This run uses the ASAP7 PDK with modified .lib files. The gates' delay, capacitance and power values were changed, so the results differ from those of the original ASAP7. The other PDK files (.lef, .gds, wire RC) are unchanged.

## config.mk

```make
export PLATFORM = asap7
export DESIGN_NAME = collision_scan_ctrl_flat
export DESIGN_NICKNAME = d
export VERILOG_FILES = /design/src/rtl/collision_scan_ctrl_pkg.sv /design/src/rtl/collision_scan_ctrl_if.sv /design/src/rtl/collision_scan_ctrl_seg_mux.sv /design/src/rtl/collision_scan_ctrl.sv /design/src/flat_wrapper.sv
export SDC_FILE = /design/constraint.sdc
export NUM_CORES = 1
export LEC_CHECK = 0
export BUFFER_PORTS_ARGS = -buffer_cell BUFx2_ASAP7_75t_R
export CAP_MARGIN = 20
export CORE_UTILIZATION = 55
export CORNER = WC
export DETAILED_ROUTE_END_ITERATION = 16
export GPL_TIMING_DRIVEN = 0
export HOLD_SLACK_MARGIN = 8.0
export PLACE_DENSITY = 0.79
export SYNTH_ARGS = -nofsm -noshare
export SYNTH_HDL_FRONTEND = slang
export SYNTH_SLANG_ARGS = --single-unit
export WC_NLDM_LIB_FILES = /design/modified/asap7sc7p5t_AO_RVT_SS_nldm_211120.lib /design/modified/asap7sc7p5t_INVBUF_RVT_SS_nldm_220122.lib /design/modified/asap7sc7p5t_OA_RVT_SS_nldm_211120.lib /design/modified/asap7sc7p5t_SIMPLE_RVT_SS_nldm_211120.lib /design/modified/asap7sc7p5t_SEQ_RVT_SS_nldm_220123.lib
```

## constraint.sdc

```tcl
# times in ps, capacitances in fF
create_clock -name clk -period 1162 [get_ports clk]
set_clock_uncertainty 10 [all_clocks]
set_input_delay 116.2 -clock clk [delete_from_list [all_inputs] [get_ports clk]]
set_output_delay 116.2 -clock clk [all_outputs]
set_load 5 [all_outputs]
```

## src/rtl/collision_scan_ctrl_pkg.sv

```systemverilog
// Shared types and helpers for the two-snake collision scanner.
// Provides the default sizes, the scan state encoding, segment extraction
// from a packed body bus, and length clamping.
package collision_scan_ctrl_pkg;

    localparam int MAX_LEN = 16;
    localparam int NUM_LEN = 10;
    localparam int LEN_W   = 4;
    localparam int IDX_W   = LEN_W + 1;
    localparam int BUS_W   = MAX_LEN * NUM_LEN;

    typedef enum logic [1:0] {
        ST_IDLE  = 2'd0,
        ST_SCAN1 = 2'd1,
        ST_SCAN2 = 2'd2,
        ST_DONE  = 2'd3
    } state_t;

    // Segment idx of a packed body; out-of-range indices read as 0.
    function automatic logic [NUM_LEN-1:0] seg_at(input logic [BUS_W-1:0] body,
                                                  input logic [IDX_W-1:0] idx);
        logic [NUM_LEN-1:0] seg;
        seg = '0;
        for (int i = 0; i < MAX_LEN; i++) begin
            if (idx == IDX_W'(i)) seg = body[i*NUM_LEN +: NUM_LEN];
        end
        return seg;
    endfunction

    // Effective segment count: min(len, MAX_LEN).
    function automatic logic [IDX_W-1:0] eff_len(input logic [LEN_W-1:0] len);
        return ({1'b0, len} > IDX_W'(MAX_LEN)) ? IDX_W'(MAX_LEN) : {1'b0, len};
    endfunction

endpackage

```

## src/rtl/collision_scan_ctrl_if.sv

```systemverilog
// Request/result bundle between the game tick FSM (master) and the
// collision scanner (slave).
//   start          request a scan
//   snake1/snake2  packed bodies, segment 0 is the head
//   len1/len2      body lengths in segments
//   busy/done      scan in progress / one-cycle completion pulse
//   dead1/dead2    held collision results
interface collision_scan_ctrl_if;
    import collision_scan_ctrl_pkg::*;

    logic             start;
    logic [BUS_W-1:0] snake1;
    logic [BUS_W-1:0] snake2;
    logic [LEN_W-1:0] len1;
    logic [LEN_W-1:0] len2;
    logic             busy;
    logic             done;
    logic             dead1;
    logic             dead2;

    modport master (
        output start, snake1, snake2, len1, len2,
        input  busy, done, dead1, dead2
    );

    modport slave (
        input  start, snake1, snake2, len1, len2,
        output busy, done, dead1, dead2
    );

endinterface

```

## src/rtl/collision_scan_ctrl_seg_mux.sv

```systemverilog
// Shared segment selector: picks segment idx from either snapshot body.
//   s1, s2  snapshot bodies
//   sel     0 selects s1, 1 selects s2
//   idx     segment index
//   seg     selected segment
module collision_scan_ctrl_seg_mux
    import collision_scan_ctrl_pkg::*;
(
    input  logic [BUS_W-1:0]   s1,
    input  logic [BUS_W-1:0]   s2,
    input  logic               sel,
    input  logic [IDX_W-1:0]   idx,
    output logic [NUM_LEN-1:0] seg
);

    assign seg = seg_at(sel ? s2 : s1, idx);

endmodule

```

## src/rtl/collision_scan_ctrl.sv

```systemverilog
// Sequential collision scheduler: one comparator walks both snapshot bodies,
// one segment per clock, checking each segment against both heads.
//   clk    clock
//   rst_n  asynchronous active-low reset
//   bus    slave side of collision_scan_ctrl_if (start/bodies/lengths in,
//          busy/done/dead1/dead2 out, all outputs registered)
//
// state  | meaning
// IDLE   | waiting for start; snapshot taken on accept
// SCAN1  | comparing s1[idx], idx = 1..n1-1
// SCAN2  | comparing s2[idx], idx = 1..n2-1
// DONE   | done pulse; dead1/dead2 loaded on entry
module collision_scan_ctrl
    import collision_scan_ctrl_pkg::*;
#(
    parameter bit HEAD_ON = 1'b1
)(
    input  logic                  clk,
    input  logic                  rst_n,
    collision_scan_ctrl_if.slave  bus
);

    state_t             state;
    logic [BUS_W-1:0]   s1_q, s2_q;
    logic [IDX_W-1:0]   n1_q, n2_q, idx_q;
    logic               hit1_q, hit2_q;
    logic               busy_q, done_q, dead1_q, dead2_q;

    logic [NUM_LEN-1:0] seg, h1, h2;
    logic               sel_s2;
    logic               hit1_nx, hit2_nx;
    logic               last1, last2;
    logic [IDX_W-1:0]   n1_in, n2_in;
    logic               head_on_in;

    assign sel_s2 = (state == ST_SCAN2);

    collision_scan_ctrl_seg_mux u_seg_mux (
        .s1  (s1_q),
        .s2  (s2_q),
        .sel (sel_s2),
        .idx (idx_q),
        .seg (seg)
    );

    assign h1      = seg_at(s1_q, '0);
    assign h2      = seg_at(s2_q, '0);
    // The segment under the comparator is checked against both heads,
    // so a single pass over each body resolves self- and cross-bites.
    assign hit1_nx = hit1_q | (seg == h1);
    assign hit2_nx = hit2_q | (seg == h2);
    assign last1   = (idx_q == n1_q - IDX_W'(1));
    assign last2   = (idx_q == n2_q - IDX_W'(1));

    assign n1_in      = eff_len(bus.len1);
    assign n2_in      = eff_len(bus.len2);
    assign head_on_in = HEAD_ON && (n1_in != '0) && (n2_in != '0) &&
                        (seg_at(bus.snake1, '0) == seg_at(bus.snake2, '0));

    always_ff @(posedge clk or negedge rst_n) begin
        if (!rst_n) begin
            state   <= ST_IDLE;
            s1_q    <= '0;
            s2_q    <= '0;
            n1_q    <= '0;
            n2_q    <= '0;
            idx_q   <= '0;
            hit1_q  <= 1'b0;
            hit2_q  <= 1'b0;
            busy_q  <= 1'b0;
            done_q  <= 1'b0;
            dead1_q <= 1'b0;
            dead2_q <= 1'b0;
        end else begin
            done_q <= 1'b0;
            case (state)
                ST_IDLE: begin
                    if (bus.start) begin
                        s1_q   <= bus.snake1;
                        s2_q   <= bus.snake2;
                        n1_q   <= n1_in;
                        n2_q   <= n2_in;
                        idx_q  <= IDX_W'(1);
                        hit1_q <= head_on_in;
                        hit2_q <= head_on_in;
                        busy_q <= 1'b1;
                        // Bodies shorter than two segments are skipped outright.
                        if (n1_in >= IDX_W'(2)) begin
                            state <= ST_SCAN1;
                        end else if (n2_in >= IDX_W'(2)) begin
                            state <= ST_SCAN2;
                        end else begin
                            state   <= ST_DONE;
                            done_q  <= 1'b1;
                            dead1_q <= head_on_in;
                            dead2_q <= head_on_in;
                        end
                    end
                end
                ST_SCAN1: begin
                    hit1_q <= hit1_nx;
                    hit2_q <= hit2_nx;
                    if (last1) begin
                        idx_q <= IDX_W'(1);
                        if (n2_q >= IDX_W'(2)) begin
                            state <= ST_SCAN2;
                        end else begin
                            state   <= ST_DONE;
                            done_q  <= 1'b1;
                            dead1_q <= hit1_nx;
                            dead2_q <= hit2_nx;
                        end
                    end else begin
                        idx_q <= idx_q + IDX_W'(1);
                    end
                end
                ST_SCAN2: begin
                    hit1_q <= hit1_nx;
                    hit2_q <= hit2_nx;
                    if (last2) begin
                        state   <= ST_DONE;
                        done_q  <= 1'b1;
                        dead1_q <= hit1_nx;
                        dead2_q <= hit2_nx;
                    end else begin
                        idx_q <= idx_q + IDX_W'(1);
                    end
                end
                ST_DONE: begin
                    // start here is dropped: DONE always returns to IDLE.
                    busy_q <= 1'b0;
                    state  <= ST_IDLE;
                end
                default: state <= ST_IDLE;
            endcase
        end
    end

    assign bus.busy  = busy_q;
    assign bus.done  = done_q;
    assign bus.dead1 = dead1_q;
    assign bus.dead2 = dead2_q;

endmodule
```

## src/flat_wrapper.sv

```systemverilog
// flat-port wrapper written by rule: the top's interface ports become plain ports
module collision_scan_ctrl_flat import collision_scan_ctrl_pkg::*;
#(
    parameter bit HEAD_ON = 1'b1
)
  (clk, rst_n, bus_start, bus_snake1, bus_snake2, bus_len1, bus_len2, bus_busy, bus_done, bus_dead1, bus_dead2);
  collision_scan_ctrl_if bus_i ();
  input  logic clk;
  input  logic rst_n;
  input wire logic [$bits(bus_i.start)-1:0] bus_start;
  input wire logic [$bits(bus_i.snake1)-1:0] bus_snake1;
  input wire logic [$bits(bus_i.snake2)-1:0] bus_snake2;
  input wire logic [$bits(bus_i.len1)-1:0] bus_len1;
  input wire logic [$bits(bus_i.len2)-1:0] bus_len2;
  output wire logic [$bits(bus_i.busy)-1:0] bus_busy;
  output wire logic [$bits(bus_i.done)-1:0] bus_done;
  output wire logic [$bits(bus_i.dead1)-1:0] bus_dead1;
  output wire logic [$bits(bus_i.dead2)-1:0] bus_dead2;
  assign bus_i.start = bus_start;
  assign bus_i.snake1 = bus_snake1;
  assign bus_i.snake2 = bus_snake2;
  assign bus_i.len1 = bus_len1;
  assign bus_i.len2 = bus_len2;
  assign bus_busy = bus_i.busy;
  assign bus_done = bus_i.done;
  assign bus_dead1 = bus_i.dead1;
  assign bus_dead2 = bus_i.dead2;
  collision_scan_ctrl #(.HEAD_ON(HEAD_ON)) u_core (.clk(clk), .rst_n(rst_n), .bus(bus_i));
endmodule
```

## asap7_excerpts/config.mk

```make
# Some lines of asap7/config.mk
# A value set with ?= is a default, which the design's own settings replace.
export DONT_USE_CELLS          = *x1p*_ASAP7* *xp*_ASAP7*
export DONT_USE_CELLS          += SDF* ICG*
export IO_PLACER_H             ?= M4
export IO_PLACER_V             ?= M5
export PLACE_DENSITY ?= 0.60
export MIN_ROUTING_LAYER       ?= M2
export MIN_CLK_ROUTING_LAYER   ?= M4
export MAX_ROUTING_LAYER       ?= M7
```

## asap7_excerpts/tech.lef

```lef
# Some lines of asap7/lef/asap7_tech_1x_201209.lef
LAYER M2
  TYPE ROUTING ;
  DIRECTION HORIZONTAL ;
  WIDTH 0.018 ;
  PITCH 0.045 0.036 ;
END M2
LAYER M3
  TYPE ROUTING ;
  DIRECTION VERTICAL ;
  PITCH 0.036 ;
  WIDTH 0.018 ;
END M3
LAYER M4
  TYPE ROUTING ;
  DIRECTION HORIZONTAL ;
  PITCH 0.048 ;
  WIDTH 0.024 ;
END M4
LAYER M5
  TYPE ROUTING ;
  DIRECTION VERTICAL ;
  PITCH 0.048 ;
  WIDTH 0.024 ;
END M5
LAYER M6
  TYPE ROUTING ;
  DIRECTION HORIZONTAL ;
  PITCH 0.064 ;
  WIDTH 0.032 ;
END M6
LAYER M7
  TYPE ROUTING ;
  DIRECTION VERTICAL ;
  PITCH 0.064 ;
  WIDTH 0.032 ;
  TYPE ROUTING ;
  DIRECTION VERTICAL ;
END M7
# Some lines of asap7/lef/asap7sc7p5t_28_R_1x_220121a.lef
SITE asap7sc7p5t
  CLASS CORE ;
  SIZE 0.054 BY 0.270 ;
END asap7sc7p5t
```

## asap7_excerpts/setRC.tcl

```tcl
# Some lines of asap7/setRC.tcl
# Resistance in kohm and capacitance in fF, per um of wire. Final timing uses extracted values instead.
set_layer_rc -layer M2 -resistance 4.62311E-02 -capacitance 1.84542E-01
set_layer_rc -layer M3 -resistance 3.63251E-02 -capacitance 1.53955E-01
set_layer_rc -layer M4 -resistance 2.03083E-02 -capacitance 1.89434E-01
set_layer_rc -layer M5 -resistance 1.93005E-02 -capacitance 1.71593E-01
set_layer_rc -layer M6 -resistance 1.18619E-02 -capacitance 1.76146E-01
set_layer_rc -layer M7 -resistance 1.25311E-02 -capacitance 1.47030E-01
set_wire_rc -signal -resistance 3.23151E-02 -capacitance 1.73323E-01
set_wire_rc -clock -resistance 5.13971E-02 -capacitance 1.44549E-01
```

## asap7_excerpts/modified/cells.lib

```liberty
/* modified .lib (not the original values) */
/* An excerpt, not the whole library; the values are the modified ones that the flow read. Cells:
   for some kinds of gate, the type with the most total area after synthesis. It also covers part of
   the worst setup path after layout. Some of that path's arcs have their delay table, with only the
   index points near the path's slews and loads. Further tables are examples, with their first few
   index points only. All files have the units and conditions of the first. Other cells, attributes
   and tables are omitted. */
/* /design/modified/asap7sc7p5t_AO_RVT_SS_nldm_211120.lib (modified) */
library (asap7sc7p5t_AO_RVT_SS_nldm_211120) {
  delay_model : table_lookup;
  capacitive_load_unit (1,ff);
  leakage_power_unit : "1pW";
  time_unit : "1ps";
  voltage_unit : "1V";
  nom_voltage : 0.63;
  lu_table_template (delay_template_7x7_x1) {
    variable_1 : input_net_transition;
    variable_2 : total_output_net_capacitance;
  }
  power_lut_template (power_template_7x7_x1) {
    variable_1 : input_transition_time;
    variable_2 : total_output_net_capacitance;
  }
  cell (AO21x1_ASAP7_75t_R) {
    area : 0.08748;
    leakage_power () {
      value : 2808.2;
    }
    pin (Y) {
      direction : output;
      function : "(A1 * A2) + (B)";
      internal_power () {
        related_pin : "B";
        when : "(!A1 * !A2)";
        rise_power (power_template_7x7_x1) {
          index_1 ("5, 10");
          index_2 ("0.72, 1.44, 2.88");
          values ( \
            "0.0800904, 0.0827177, 0.0847256", \
            "0.0777704, 0.0804994, 0.0826971" \
          );
        }
      }
    }
    pin (A1) {
      direction : input;
      capacitance : 0.668858;
      rise_capacitance : 0.668858;
      fall_capacitance : 0.659178;
    }
    pin (A2) {
      direction : input;
      capacitance : 0.686728;
      rise_capacitance : 0.686418;
      fall_capacitance : 0.686728;
    }
    pin (B) {
      direction : input;
      capacitance : 0.687883;
      rise_capacitance : 0.682943;
      fall_capacitance : 0.687883;
    }
  }
  cell (AOI21x1_ASAP7_75t_R) {
    area : 0.11664;
    pin (Y) {
      direction : output;
      function : "(!A1 * !B) + (!A2 * !B)";
      timing () {
        related_pin : "A1";
        timing_sense : negative_unate;
        timing_type : combinational;
        cell_rise (delay_template_7x7_x1) {
          index_1 ("20, 40, 80, 160");
          index_2 ("0.72, 1.44");
          values ( \
            "20.4309, 25.8852", \
            "24.3434, 30.7377", \
            "29.631, 37.6544", \
            "36.6025, 46.773" \
          );
        }
      }
    }
    pin (A1) {
      direction : input;
      capacitance : 1.33828;
      rise_capacitance : 1.32705;
      fall_capacitance : 1.33828;
    }
    pin (A2) {
      direction : input;
      capacitance : 1.15096;
      rise_capacitance : 1.15096;
      fall_capacitance : 1.14803;
    }
    pin (B) {
      direction : input;
      capacitance : 1.38626;
      rise_capacitance : 1.38626;
      fall_capacitance : 1.38351;
    }
  }
}
/* /design/modified/asap7sc7p5t_INVBUF_RVT_SS_nldm_220122.lib (modified) */
library (asap7sc7p5t_INVBUF_RVT_SS_nldm_211120) {
  lu_table_template (delay_template_7x7_x1) {
    variable_1 : input_net_transition;
    variable_2 : total_output_net_capacitance;
  }
  cell (BUFx2_ASAP7_75t_R) {
    area : 0.0729;
    leakage_power () {
      value : 3903.81;
    }
    pin (Y) {
      direction : output;
      function : "A";
    }
    pin (A) {
      direction : input;
      capacitance : 0.65845;
      rise_capacitance : 0.65845;
      fall_capacitance : 0.658288;
    }
  }
  cell (BUFx3_ASAP7_75t_R) {
    area : 0.08748;
    pin (Y) {
      direction : output;
      function : "A";
      timing () {
        related_pin : "A";
        timing_sense : positive_unate;
        timing_type : combinational;
        cell_fall (delay_template_7x7_x1) {
          index_1 ("20, 40, 80");
          index_2 ("11.52, 23.04");
          values ( \
            "36.8483, 51.0644", \
            "42.0565, 56.1713", \
            "50.5983, 64.7956" \
          );
        }
      }
    }
    pin (A) {
      direction : input;
      capacitance : 0.764019;
      rise_capacitance : 0.763953;
      fall_capacitance : 0.764019;
    }
  }
  cell (INVx1_ASAP7_75t_R) {
    area : 0.04374;
    leakage_power () {
      value : 1053.67;
    }
    pin (Y) {
      direction : output;
      function : "!A";
    }
    pin (A) {
      direction : input;
      capacitance : 0.607704;
      rise_capacitance : 0.607704;
      fall_capacitance : 0.607018;
    }
  }
  cell (INVx2_ASAP7_75t_R) {
    area : 0.05832;
    pin (Y) {
      direction : output;
      function : "!A";
      timing () {
        related_pin : "A";
        timing_sense : negative_unate;
        timing_type : combinational;
        cell_fall (delay_template_7x7_x1) {
          index_1 ("40, 80, 160, 320");
          index_2 ("5.76, 11.52, 23.04");
          values ( \
            "28.6742, 41.4315, 66.8438", \
            "39.4089, 55.3662, 80.9118", \
            "53.9313, 76.575, 108.641", \
            "73.9213, 105.294, 150.78" \
          );
        }
      }
    }
    pin (A) {
      direction : input;
      capacitance : 1.16483;
      rise_capacitance : 1.16483;
      fall_capacitance : 1.16303;
    }
  }
}
/* /design/modified/asap7sc7p5t_OA_RVT_SS_nldm_211120.lib (modified) */
library (asap7sc7p5t_OA_RVT_SS_nldm_211120) {
  lu_table_template (delay_template_7x7_x1) {
    variable_1 : input_net_transition;
    variable_2 : total_output_net_capacitance;
  }
  cell (OA21x2_ASAP7_75t_R) {
    area : 0.10206;
    leakage_power () {
      value : 3444.04;
    }
    pin (Y) {
      direction : output;
      function : "(A1 * B) + (A2 * B)";
      timing () {
        related_pin : "A1";
        timing_sense : positive_unate;
        timing_type : combinational;
        cell_rise (delay_template_7x7_x1) {
          index_1 ("10, 20, 40");
          index_2 ("1.44, 2.88, 5.76");
          values ( \
            "27.6037, 32.6586, 41.472", \
            "30.6072, 35.638, 44.4581", \
            "36.2982, 41.3113, 50.064" \
          );
        }
      }
    }
    pin (A1) {
      direction : input;
      capacitance : 0.641256;
      rise_capacitance : 0.635414;
      fall_capacitance : 0.641256;
    }
    pin (A2) {
      direction : input;
      capacitance : 0.678655;
      rise_capacitance : 0.678655;
      fall_capacitance : 0.677681;
    }
    pin (B) {
      direction : input;
      capacitance : 0.66451;
      rise_capacitance : 0.66451;
      fall_capacitance : 0.656934;
    }
  }
}
/* /design/modified/asap7sc7p5t_SIMPLE_RVT_SS_nldm_211120.lib (modified) */
library (asap7sc7p5t_SIMPLE_RVT_SS_nldm_211120) {
  lu_table_template (delay_template_7x7_x1) {
    variable_1 : input_net_transition;
    variable_2 : total_output_net_capacitance;
  }
  power_lut_template (power_template_7x7_x1) {
    variable_1 : input_transition_time;
    variable_2 : total_output_net_capacitance;
  }
  cell (AND3x1_ASAP7_75t_R) {
    area : 0.08748;
    leakage_power () {
      value : 1553.03;
    }
    pin (Y) {
      direction : output;
      function : "(A * B * C)";
    }
    pin (A) {
      direction : input;
      capacitance : 0.504775;
      rise_capacitance : 0.503282;
      fall_capacitance : 0.504775;
    }
    pin (B) {
      direction : input;
      capacitance : 0.470242;
      rise_capacitance : 0.470242;
      fall_capacitance : 0.461825;
    }
    pin (C) {
      direction : input;
      capacitance : 0.469516;
      rise_capacitance : 0.469516;
      fall_capacitance : 0.459472;
    }
  }
  cell (AND4x1_ASAP7_75t_R) {
    area : 0.10206;
    pin (Y) {
      direction : output;
      function : "(A * B * C * D)";
      timing () {
        related_pin : "D";
        timing_sense : positive_unate;
        timing_type : combinational;
        cell_fall (delay_template_7x7_x1) {
          index_1 ("10, 20, 40");
          index_2 ("1.44, 2.88, 5.76");
          values ( \
            "21.7367, 27.2646, 37.8041", \
            "24.369, 29.8877, 40.4275", \
            "29.3633, 34.8874, 45.4344" \
          );
        }
      }
    }
    pin (A) {
      direction : input;
      capacitance : 0.508816;
      rise_capacitance : 0.508211;
      fall_capacitance : 0.508816;
    }
    pin (B) {
      direction : input;
      capacitance : 0.470066;
      rise_capacitance : 0.470066;
      fall_capacitance : 0.461961;
    }
    pin (C) {
      direction : input;
      capacitance : 0.466724;
      rise_capacitance : 0.466724;
      fall_capacitance : 0.457211;
    }
    pin (D) {
      direction : input;
      capacitance : 0.484363;
      rise_capacitance : 0.484363;
      fall_capacitance : 0.473618;
    }
  }
  cell (NAND2x1_ASAP7_75t_R) {
    area : 0.08748;
    leakage_power () {
      value : 1621.64;
    }
    pin (Y) {
      direction : output;
      function : "(!A) + (!B)";
      timing () {
        related_pin : "A";
        timing_sense : negative_unate;
        timing_type : combinational;
        cell_rise (delay_template_7x7_x1) {
          index_1 ("5, 10, 20");
          index_2 ("0.72, 1.44, 2.88");
          values ( \
            "13.1337, 17.2982, 25.4518", \
            "14.5763, 18.7766, 26.964", \
            "17.6803, 21.8551, 30.0428" \
          );
        }
      }
    }
    pin (A) {
      direction : input;
      capacitance : 0.869405;
      rise_capacitance : 0.869405;
      fall_capacitance : 0.838875;
    }
    pin (B) {
      direction : input;
      capacitance : 0.868977;
      rise_capacitance : 0.868891;
      fall_capacitance : 0.868977;
    }
  }
  cell (NOR2x1_ASAP7_75t_R) {
    area : 0.08748;
    leakage_power () {
      value : 2218.15;
    }
    pin (Y) {
      direction : output;
      function : "(!A * !B)";
      timing () {
        related_pin : "A";
        timing_sense : negative_unate;
        timing_type : combinational;
        cell_rise (delay_template_7x7_x1) {
          index_1 ("5, 10, 20");
          index_2 ("0.72, 1.44, 2.88");
          values ( \
            "16.0364, 21.384, 31.9625", \
            "17.9133, 23.3006, 33.9226", \
            "21.1625, 26.5901, 37.2767" \
          );
        }
      }
      internal_power () {
        related_pin : "B";
        rise_power (power_template_7x7_x1) {
          index_1 ("5, 10, 20");
          index_2 ("0.72, 1.44");
          values ( \
            "0.195179, 0.198019", \
            "0.189946, 0.193353", \
            "0.185724, 0.188496" \
          );
        }
      }
    }
    pin (A) {
      direction : input;
      capacitance : 1.28808;
      rise_capacitance : 1.25094;
      fall_capacitance : 1.28808;
    }
    pin (B) {
      direction : input;
      capacitance : 1.30925;
      rise_capacitance : 1.30925;
      fall_capacitance : 1.30689;
    }
  }
  cell (OR3x1_ASAP7_75t_R) {
    area : 0.08748;
    leakage_power () {
      value : 1814.63;
    }
    pin (Y) {
      direction : output;
      function : "(A) + (B) + (C)";
    }
    pin (A) {
      direction : input;
      capacitance : 0.702949;
      rise_capacitance : 0.702949;
      fall_capacitance : 0.702002;
    }
    pin (B) {
      direction : input;
      capacitance : 0.653956;
      rise_capacitance : 0.645516;
      fall_capacitance : 0.653956;
    }
    pin (C) {
      direction : input;
      capacitance : 0.654623;
      rise_capacitance : 0.643187;
      fall_capacitance : 0.654623;
    }
  }
  cell (OR5x1_ASAP7_75t_R) {
    area : 0.11664;
    pin (Y) {
      direction : output;
      function : "(A) + (B) + (C) + (D) + (E)";
      timing () {
        related_pin : "C";
        timing_sense : positive_unate;
        timing_type : combinational;
        cell_fall (delay_template_7x7_x1) {
          index_1 ("40, 80");
          index_2 ("0.72, 1.44");
          values ( \
            "77.189, 84.6299", \
            "84.0141, 91.506" \
          );
        }
      }
    }
    pin (A) {
      direction : input;
      capacitance : 0.618314;
      rise_capacitance : 0.618314;
      fall_capacitance : 0.615649;
    }
    pin (B) {
      direction : input;
      capacitance : 0.556466;
      rise_capacitance : 0.548484;
      fall_capacitance : 0.556466;
    }
    pin (C) {
      direction : input;
      capacitance : 0.554488;
      rise_capacitance : 0.544097;
      fall_capacitance : 0.554488;
    }
    pin (D) {
      direction : input;
      capacitance : 0.556127;
      rise_capacitance : 0.543887;
      fall_capacitance : 0.556127;
    }
    pin (E) {
      direction : input;
      capacitance : 0.603738;
      rise_capacitance : 0.590232;
      fall_capacitance : 0.603738;
    }
  }
  cell (TIEHIx1_ASAP7_75t_R) {
    area : 0.04374;
    leakage_power () {
      value : 1.85077;
    }
    pin (H) {
      direction : output;
      function : "1";
    }
  }
  cell (XNOR2x2_ASAP7_75t_R) {
    area : 0.16038;
    leakage_power () {
      value : 4985.54;
    }
    pin (Y) {
      direction : output;
      function : "(A * B) + (!A * !B)";
      timing () {
        related_pin : "A";
        timing_sense : positive_unate;
        timing_type : combinational;
        when : "B";
        cell_rise (delay_template_7x7_x1) {
          index_1 ("5, 10");
          index_2 ("1.44, 2.88, 5.76");
          values ( \
            "23.8472, 28.2482, 35.8523", \
            "24.8368, 29.2394, 36.8443" \
          );
        }
      }
    }
    pin (A) {
      direction : input;
      capacitance : 1.13676;
      rise_capacitance : 1.13574;
      fall_capacitance : 1.13676;
    }
    pin (B) {
      direction : input;
      capacitance : 1.08208;
      rise_capacitance : 1.08208;
      fall_capacitance : 0.974796;
    }
  }
}
/* /design/modified/asap7sc7p5t_SEQ_RVT_SS_nldm_220123.lib (modified) */
library (asap7sc7p5t_SEQ_RVT_SS_nldm_220123) {
  lu_table_template (delay_template_7x7) {
    variable_1 : input_net_transition;
    variable_2 : total_output_net_capacitance;
  }
  power_lut_template (passive_power_template_7x1) {
    variable_1 : input_transition_time;
  }
  cell (DFFASRHQNx1_ASAP7_75t_R) {
    area : 0.37908;
    leakage_power () {
      value : 6927.59;
    }
    pin (QN) {
      direction : output;
      function : "IQN";
      timing () {
        related_pin : "CLK";
        timing_sense : non_unate;
        timing_type : rising_edge;
        cell_rise (delay_template_7x7) {
          index_1 ("10, 20, 40");
          index_2 ("5.76, 11.52, 23.04");
          values ( \
            "88.4694, 116.791, 170.992", \
            "91.1909, 119.509, 173.712", \
            "96.2476, 124.611, 178.876" \
          );
        }
      }
    }
    pin (CLK) {
      direction : input;
      capacitance : 0.447001;
      rise_capacitance : 0.447001;
      fall_capacitance : 0.446398;
      internal_power () {
        when : "(!D * !RESETN * !SETN * !QN)";
        rise_power (passive_power_template_7x1) {
          index_1 ("5, 10, 20");
          values ( \
            "0.322647, 0.320258, 0.316473" \
          );
        }
      }
    }
    pin (D) {
      direction : input;
      capacitance : 0.543645;
      rise_capacitance : 0.543645;
      fall_capacitance : 0.537344;
    }
    pin (RESETN) {
      direction : input;
      capacitance : 0.725146;
      rise_capacitance : 0.725146;
      fall_capacitance : 0.722098;
    }
    pin (SETN) {
      direction : input;
      capacitance : 1.0572;
      rise_capacitance : 1.0572;
      fall_capacitance : 1.05668;
    }
    ff (IQN,IQNN) {
      clear : "!SETN";
      clocked_on : "CLK";
      next_state : "!D";
      preset : "!RESETN";
    }
  }
}
```

(results with the modified .lib)
* Use of the excerpt's cells after synthesis
Instances and area:
- DFFASRHQNx1 | count 341, area 129.266 µm²
- AO21x1 | count 338, area 29.568 µm²
- NOR2x1 | count 328, area 28.693 µm²
- OA21x2 | count 172, area 17.554 µm²
- AND3x1 | count 185, area 16.184 µm²
- BUFx2 | count 132, area 9.623 µm²
- AOI21x1 | count 26, area 3.033 µm²
- BUFx3 | count 33, area 2.887 µm²
- XNOR2x2 | count 13, area 2.085 µm²
- AND4x1 | count 14, area 1.429 µm²
- NAND2x1 | count 14, area 1.225 µm²
- OR3x1 | count 14, area 1.225 µm²
- INVx1 | count 14, area 0.612 µm²
- OR5x1 | count 4, area 0.467 µm²
- INVx2 | count 4, area 0.233 µm²
- TIEHIx1 | count 1, area 0.044 µm²
- other types (23) | count 150, area 20.543 µm²
- total | count 1783, area 264.671 µm²

* Worst setup path after layout, arc by arc
Loads are pin plus wire capacitance. Wire resistance can move a delay away from a plain table lookup.
Launch: kind reg-to-reg, launch clock arrival 102.1 ps
Arc by arc:
- DFFASRHQNx1 | arc CLK->QN, transitions rise->rise, wire delay to the input 0.0 ps, slew at the input 22.5 ps, load 7.15 fF, arc delay 98.1 ps, output arrival 200.2 ps
- INVx2 | arc A->Y, transitions rise->fall, wire delay to the input 0.8 ps, slew at the input 90.4 ps, load 6.30 fF, arc delay 42.6 ps, output arrival 243.6 ps
- OR5x1 | arc C->Y, transitions fall->fall, wire delay to the input 0.4 ps, slew at the input 48.2 ps, load 1.39 fF, arc delay 85.4 ps, output arrival 329.4 ps
- BUFx3 | arc A->Y, transitions fall->fall, wire delay to the input 0.2 ps, slew at the input 35.4 ps, load 12.30 fF, arc delay 40.4 ps, output arrival 370.1 ps
- OA33x2 | arc A1->Y, transitions fall->fall, wire delay to the input 3.1 ps, slew at the input 39.7 ps, load 0.62 fF, arc delay 56.6 ps, output arrival 429.7 ps
- AND4x1 | arc D->Y, transitions fall->fall, wire delay to the input 0.0 ps, slew at the input 19.3 ps, load 4.95 fF, arc delay 36.5 ps, output arrival 466.3 ps
- AOI21x1 | arc A1->Y, transitions fall->rise, wire delay to the input 1.2 ps, slew at the input 43.1 ps, load 0.87 fF, arc delay 26.1 ps, output arrival 493.6 ps
- OA22x2 | arc A2->Y, transitions rise->rise, wire delay to the input 0.1 ps, slew at the input 38.6 ps, load 1.77 fF, arc delay 37.4 ps, output arrival 531.1 ps
- AND5x2 | arc E->Y, transitions rise->rise, wire delay to the input 0.4 ps, slew at the input 18.7 ps, load 3.03 fF, arc delay 49.4 ps, output arrival 580.9 ps
- OA21x2 | arc A1->Y, transitions rise->rise, wire delay to the input 1.1 ps, slew at the input 27.3 ps, load 0.63 fF, arc delay 29.8 ps, output arrival 611.9 ps
At the end point: arrival time 611.9 ps, data required time 1227.8 ps, slack 615.9 ps

(results with the modified .lib)
==> results.toml <==
[floorplanning]
die-area_sq_um = 573
die_w_microns = 23.9
num_io_pins = 335
die_h_microns = 23.9
row_count = 80
coreArea_sq_um = 472
start_util_pct = 56.0

[grt]
grt_max_degree = 90
grt_pass1_wl_microns = 12700
grt_pass1_vias = 19995
grt_util_all_layers_pct = 18.7
grt_overflow = 0

[worst_setup_path]
cp_num_cells = 9
cp.required_ps = 1228
reg2reg_from = "u_core.idx_q[3]$_DFFE_PN0P_"
reg2reg_depth = 9
cpMaxStageDelayCell = "DFFASRHQNx1"
crit_start = "u_core.idx_q[3]$_DFFE_PN0P_"
critPathBufInv = 2
cp.arrival_ps = 612
worstSetupPathType = "register to register"
path_delay_family = "simple AND/OR/NAND/NOR gates"
max_stage_delay_ps = 98
endpoint_kind = "register"
worstSetupStartpointType = "register"
worstPathCellList = "INVx2 > OR5x1 > BUFx3 > OA33x2 > AND4x1 > AOI21x1 > OA22x2 > AND5x2 > OA21x2"
cp_max_fo = 10

[placed_design]
dp_slack_ps = 638
numPortBuffers = 334
post_dp_cell_area_sq_um = 310
gp_congestion = 0.747
hpwl_microns = 7390

[cells_and_area]
regArea_sq_um = 129
design_area_sq_um = 317
fillerInstances = 2514
multi_input_area_sq_um = 122
drive_gt1_share_pct = 34.0
final_common_cell = "BUFx2"
antenna_cells = 0
layout.nets = 2810
syn_to_final_growth_pct = 19.9
final_cell_mix = "BUFx2, DFFASRHQNx1, TIEHIx1"

[worst_hold_path]
hold_class = "input pin to asynchronous set/reset pin"

[clock_tree]
cts_made_buffers = 17
clock_sinks = 341
ctsResizeCount = 0
clockRootBuffer = "BUFx8"
clockBufferDepth = 3
cts_tree = "done"
h-tree-depth = 1
path_clk_slew_ps = 23
clk_latency_ps = 107
cts_setup_buffers = 0
cts_hold_buf = 0

[synthesis]
yosysTopAreaCell = "DFFASRHQNx1"
syn_area_sq_um = 265
synth_simple_gate_area_share_pct = 20.3
synth-compound-area-share_pct = 24.8
syn_inst = 1783
ys_seq_elements = 341
syn_area_per_cell_sq_um = 0.148
ys_types = 39
netlist.area_leader.share_pct = 48.8
ys_top_cells_by_area = "DFFASRHQNx1, AO21x1, NOR2x1"
synth_warnings = 1
synth_fa_ha_area_share_pct = 0
synthXorXnorAreaFrac_pct = 0.848
ys_seq_area_share_pct = 48.8
synth_comb_area_leader = "compound AO/OA/AOI/OAI gates"

[drt]
wl_per_cell_microns = 3.46
drtAntennaViolNets = 0
routed_wirelength_microns = 9160
m3_length_microns = 4020
m4_length_microns = 1990
vias = 22658
drtIter0Drc = 856
m2_length_microns = 2510
drt_first_pass_iters = 4
drcViolationCount = 0
drt-vias-per-instance = 8.55

[pwr]
total_power_mw = 2.17
powerDensity_mw_per_mm2 = 6830
ir_worst_vdd_v = 0.00427
power_leakage_nw = 4940

[timing]
fin_crit_ps = 546
maxSlewViolCount = 0
tightest_slew_ps = 263
slew-limit-headroom_pct = 17.9
tns_ps = 0
rsz0062_at_grt = "no"
post-route-period-util_pct = 47.0
setup_ws_ps = 616
finalSetupViolations = 0
hold_viol_final = 0
fmax_mhz = 1830

[job]
cap_violations = 0

[run_status]
status = "completed"
==> state kept, by name, indices dropped and copies added (netlist names), 2 cells and up <==
register	flops
u_core.n2_q	4
u_core.s2_q	160
u_core.idx_q	5
u_core.state	2
u_core.s1_q	160
u_core.n1_q	4
==> logic make-up after synthesis <==
family                    count (synthesis)
other                                     1
and+or+nand+nor                         597
xor gates and xnor gates                 14
AOI/OAI and AO/OA                       643
DFF                                     341
buffers and inverters                   187
==> metrics by stage <==
step	utilization, %	hold slack, ps	std cells
4_1_cts	67.2	22.3	2650
2_1_floorplan	-	65.9	2123
5_1_grt	67.2	17.8	2650
6_report	67.2	11.1	2650
3_5_place_dp	65.6	84.2	2620
3_3_place_gp	65.3	82.2	2617
==> area by class of cell <==
| class | count | share of cell area (%) |
|---|---|---|
| inverters | 20 | 0.312 |
| clock inverters | 8 | 0.459 |
| well taps | 160 | 1.47 |
| tie cells | 341 | 4.70 |
| repair buffers | 337 | 8.12 |
| clock buffers | 22 | 1.88 |
| multi-input cells | 1254 | 38.3 |
| flip-flops and latches | 341 | 40.7 |
| plain buffers | 167 | 4.02 |
==> final timing paths <==
kind                                                endpoint  slack [ps]
min in group clk                 u_core.s2_q[27]$_DFFE_PN0P_          35
worst max register to register  u_core.bus.dead2$_DFFE_PN0P_         616
worst min-delay path             u_core.s2_q[15]$_DFFE_PN0P_          11
worst min register to register  u_core.bus.dead1$_DFFE_PN0P_          84
worst max-delay path            u_core.bus.dead2$_DFFE_PN0P_         616
max in group asynchronous       u_core.s2_q[134]$_DFFE_PN0P_         912
==> synth_stat cells <==
cell and number:
OR4x1 10, AND4x1 14, OAI21x1 6, BUFx3 33
OR2x2 3, AND5x2 2, NAND3x1 2, DFFASRHQNx1 341
INVx1 14, TIEHIx1 1, AO31x2 1, AOI21x1 26
BUFx2 132, XNOR2x2 13, OA33x2 80, NOR3x1 1
AND5x1 1, BUFx4f 1, OR3x1 14, OA211x2 4
AOI22x1 1, INVx2 4, NAND2x1 14, OA22x2 10
OA21x2 172, AO221x1 1, AO21x1 338, XOR2x2 1
INVx3 2, AOI211x1 1, AND2x2 8, OR2x6 1
OA31x2 1, AND3x1 185, OR5x1 4, AND4x2 10
BUFx6f 1, NOR2x1 328, AO22x1 2
==> per-layer routing <==
| layer | track usage (%) | part of all wire (%) | vias up |
|---|---|---|---|
| M7 | 0.336 | 0.20 | - |
| M6 | 0.261 | 0.45 | 6 |
| M5 | 6.47 | 6.4 | 40 |
| M4 | 11.1 | 22 | 433 |
| M3 | 34.6 | 44 | 2820 |
| M2 | 40.9 | 27 | 11942 |
| M1 | - | - | 7417 |
==> power breakdown <==
part / switching, mW / leakage (nW) / internal (mW)
logic: 0.479 / 3280 / 0.553
clock network: 0.101 / 289 / 0.132
registers: 0.184 / 1380 / 0.713
(Power assumes the default switching activity.)
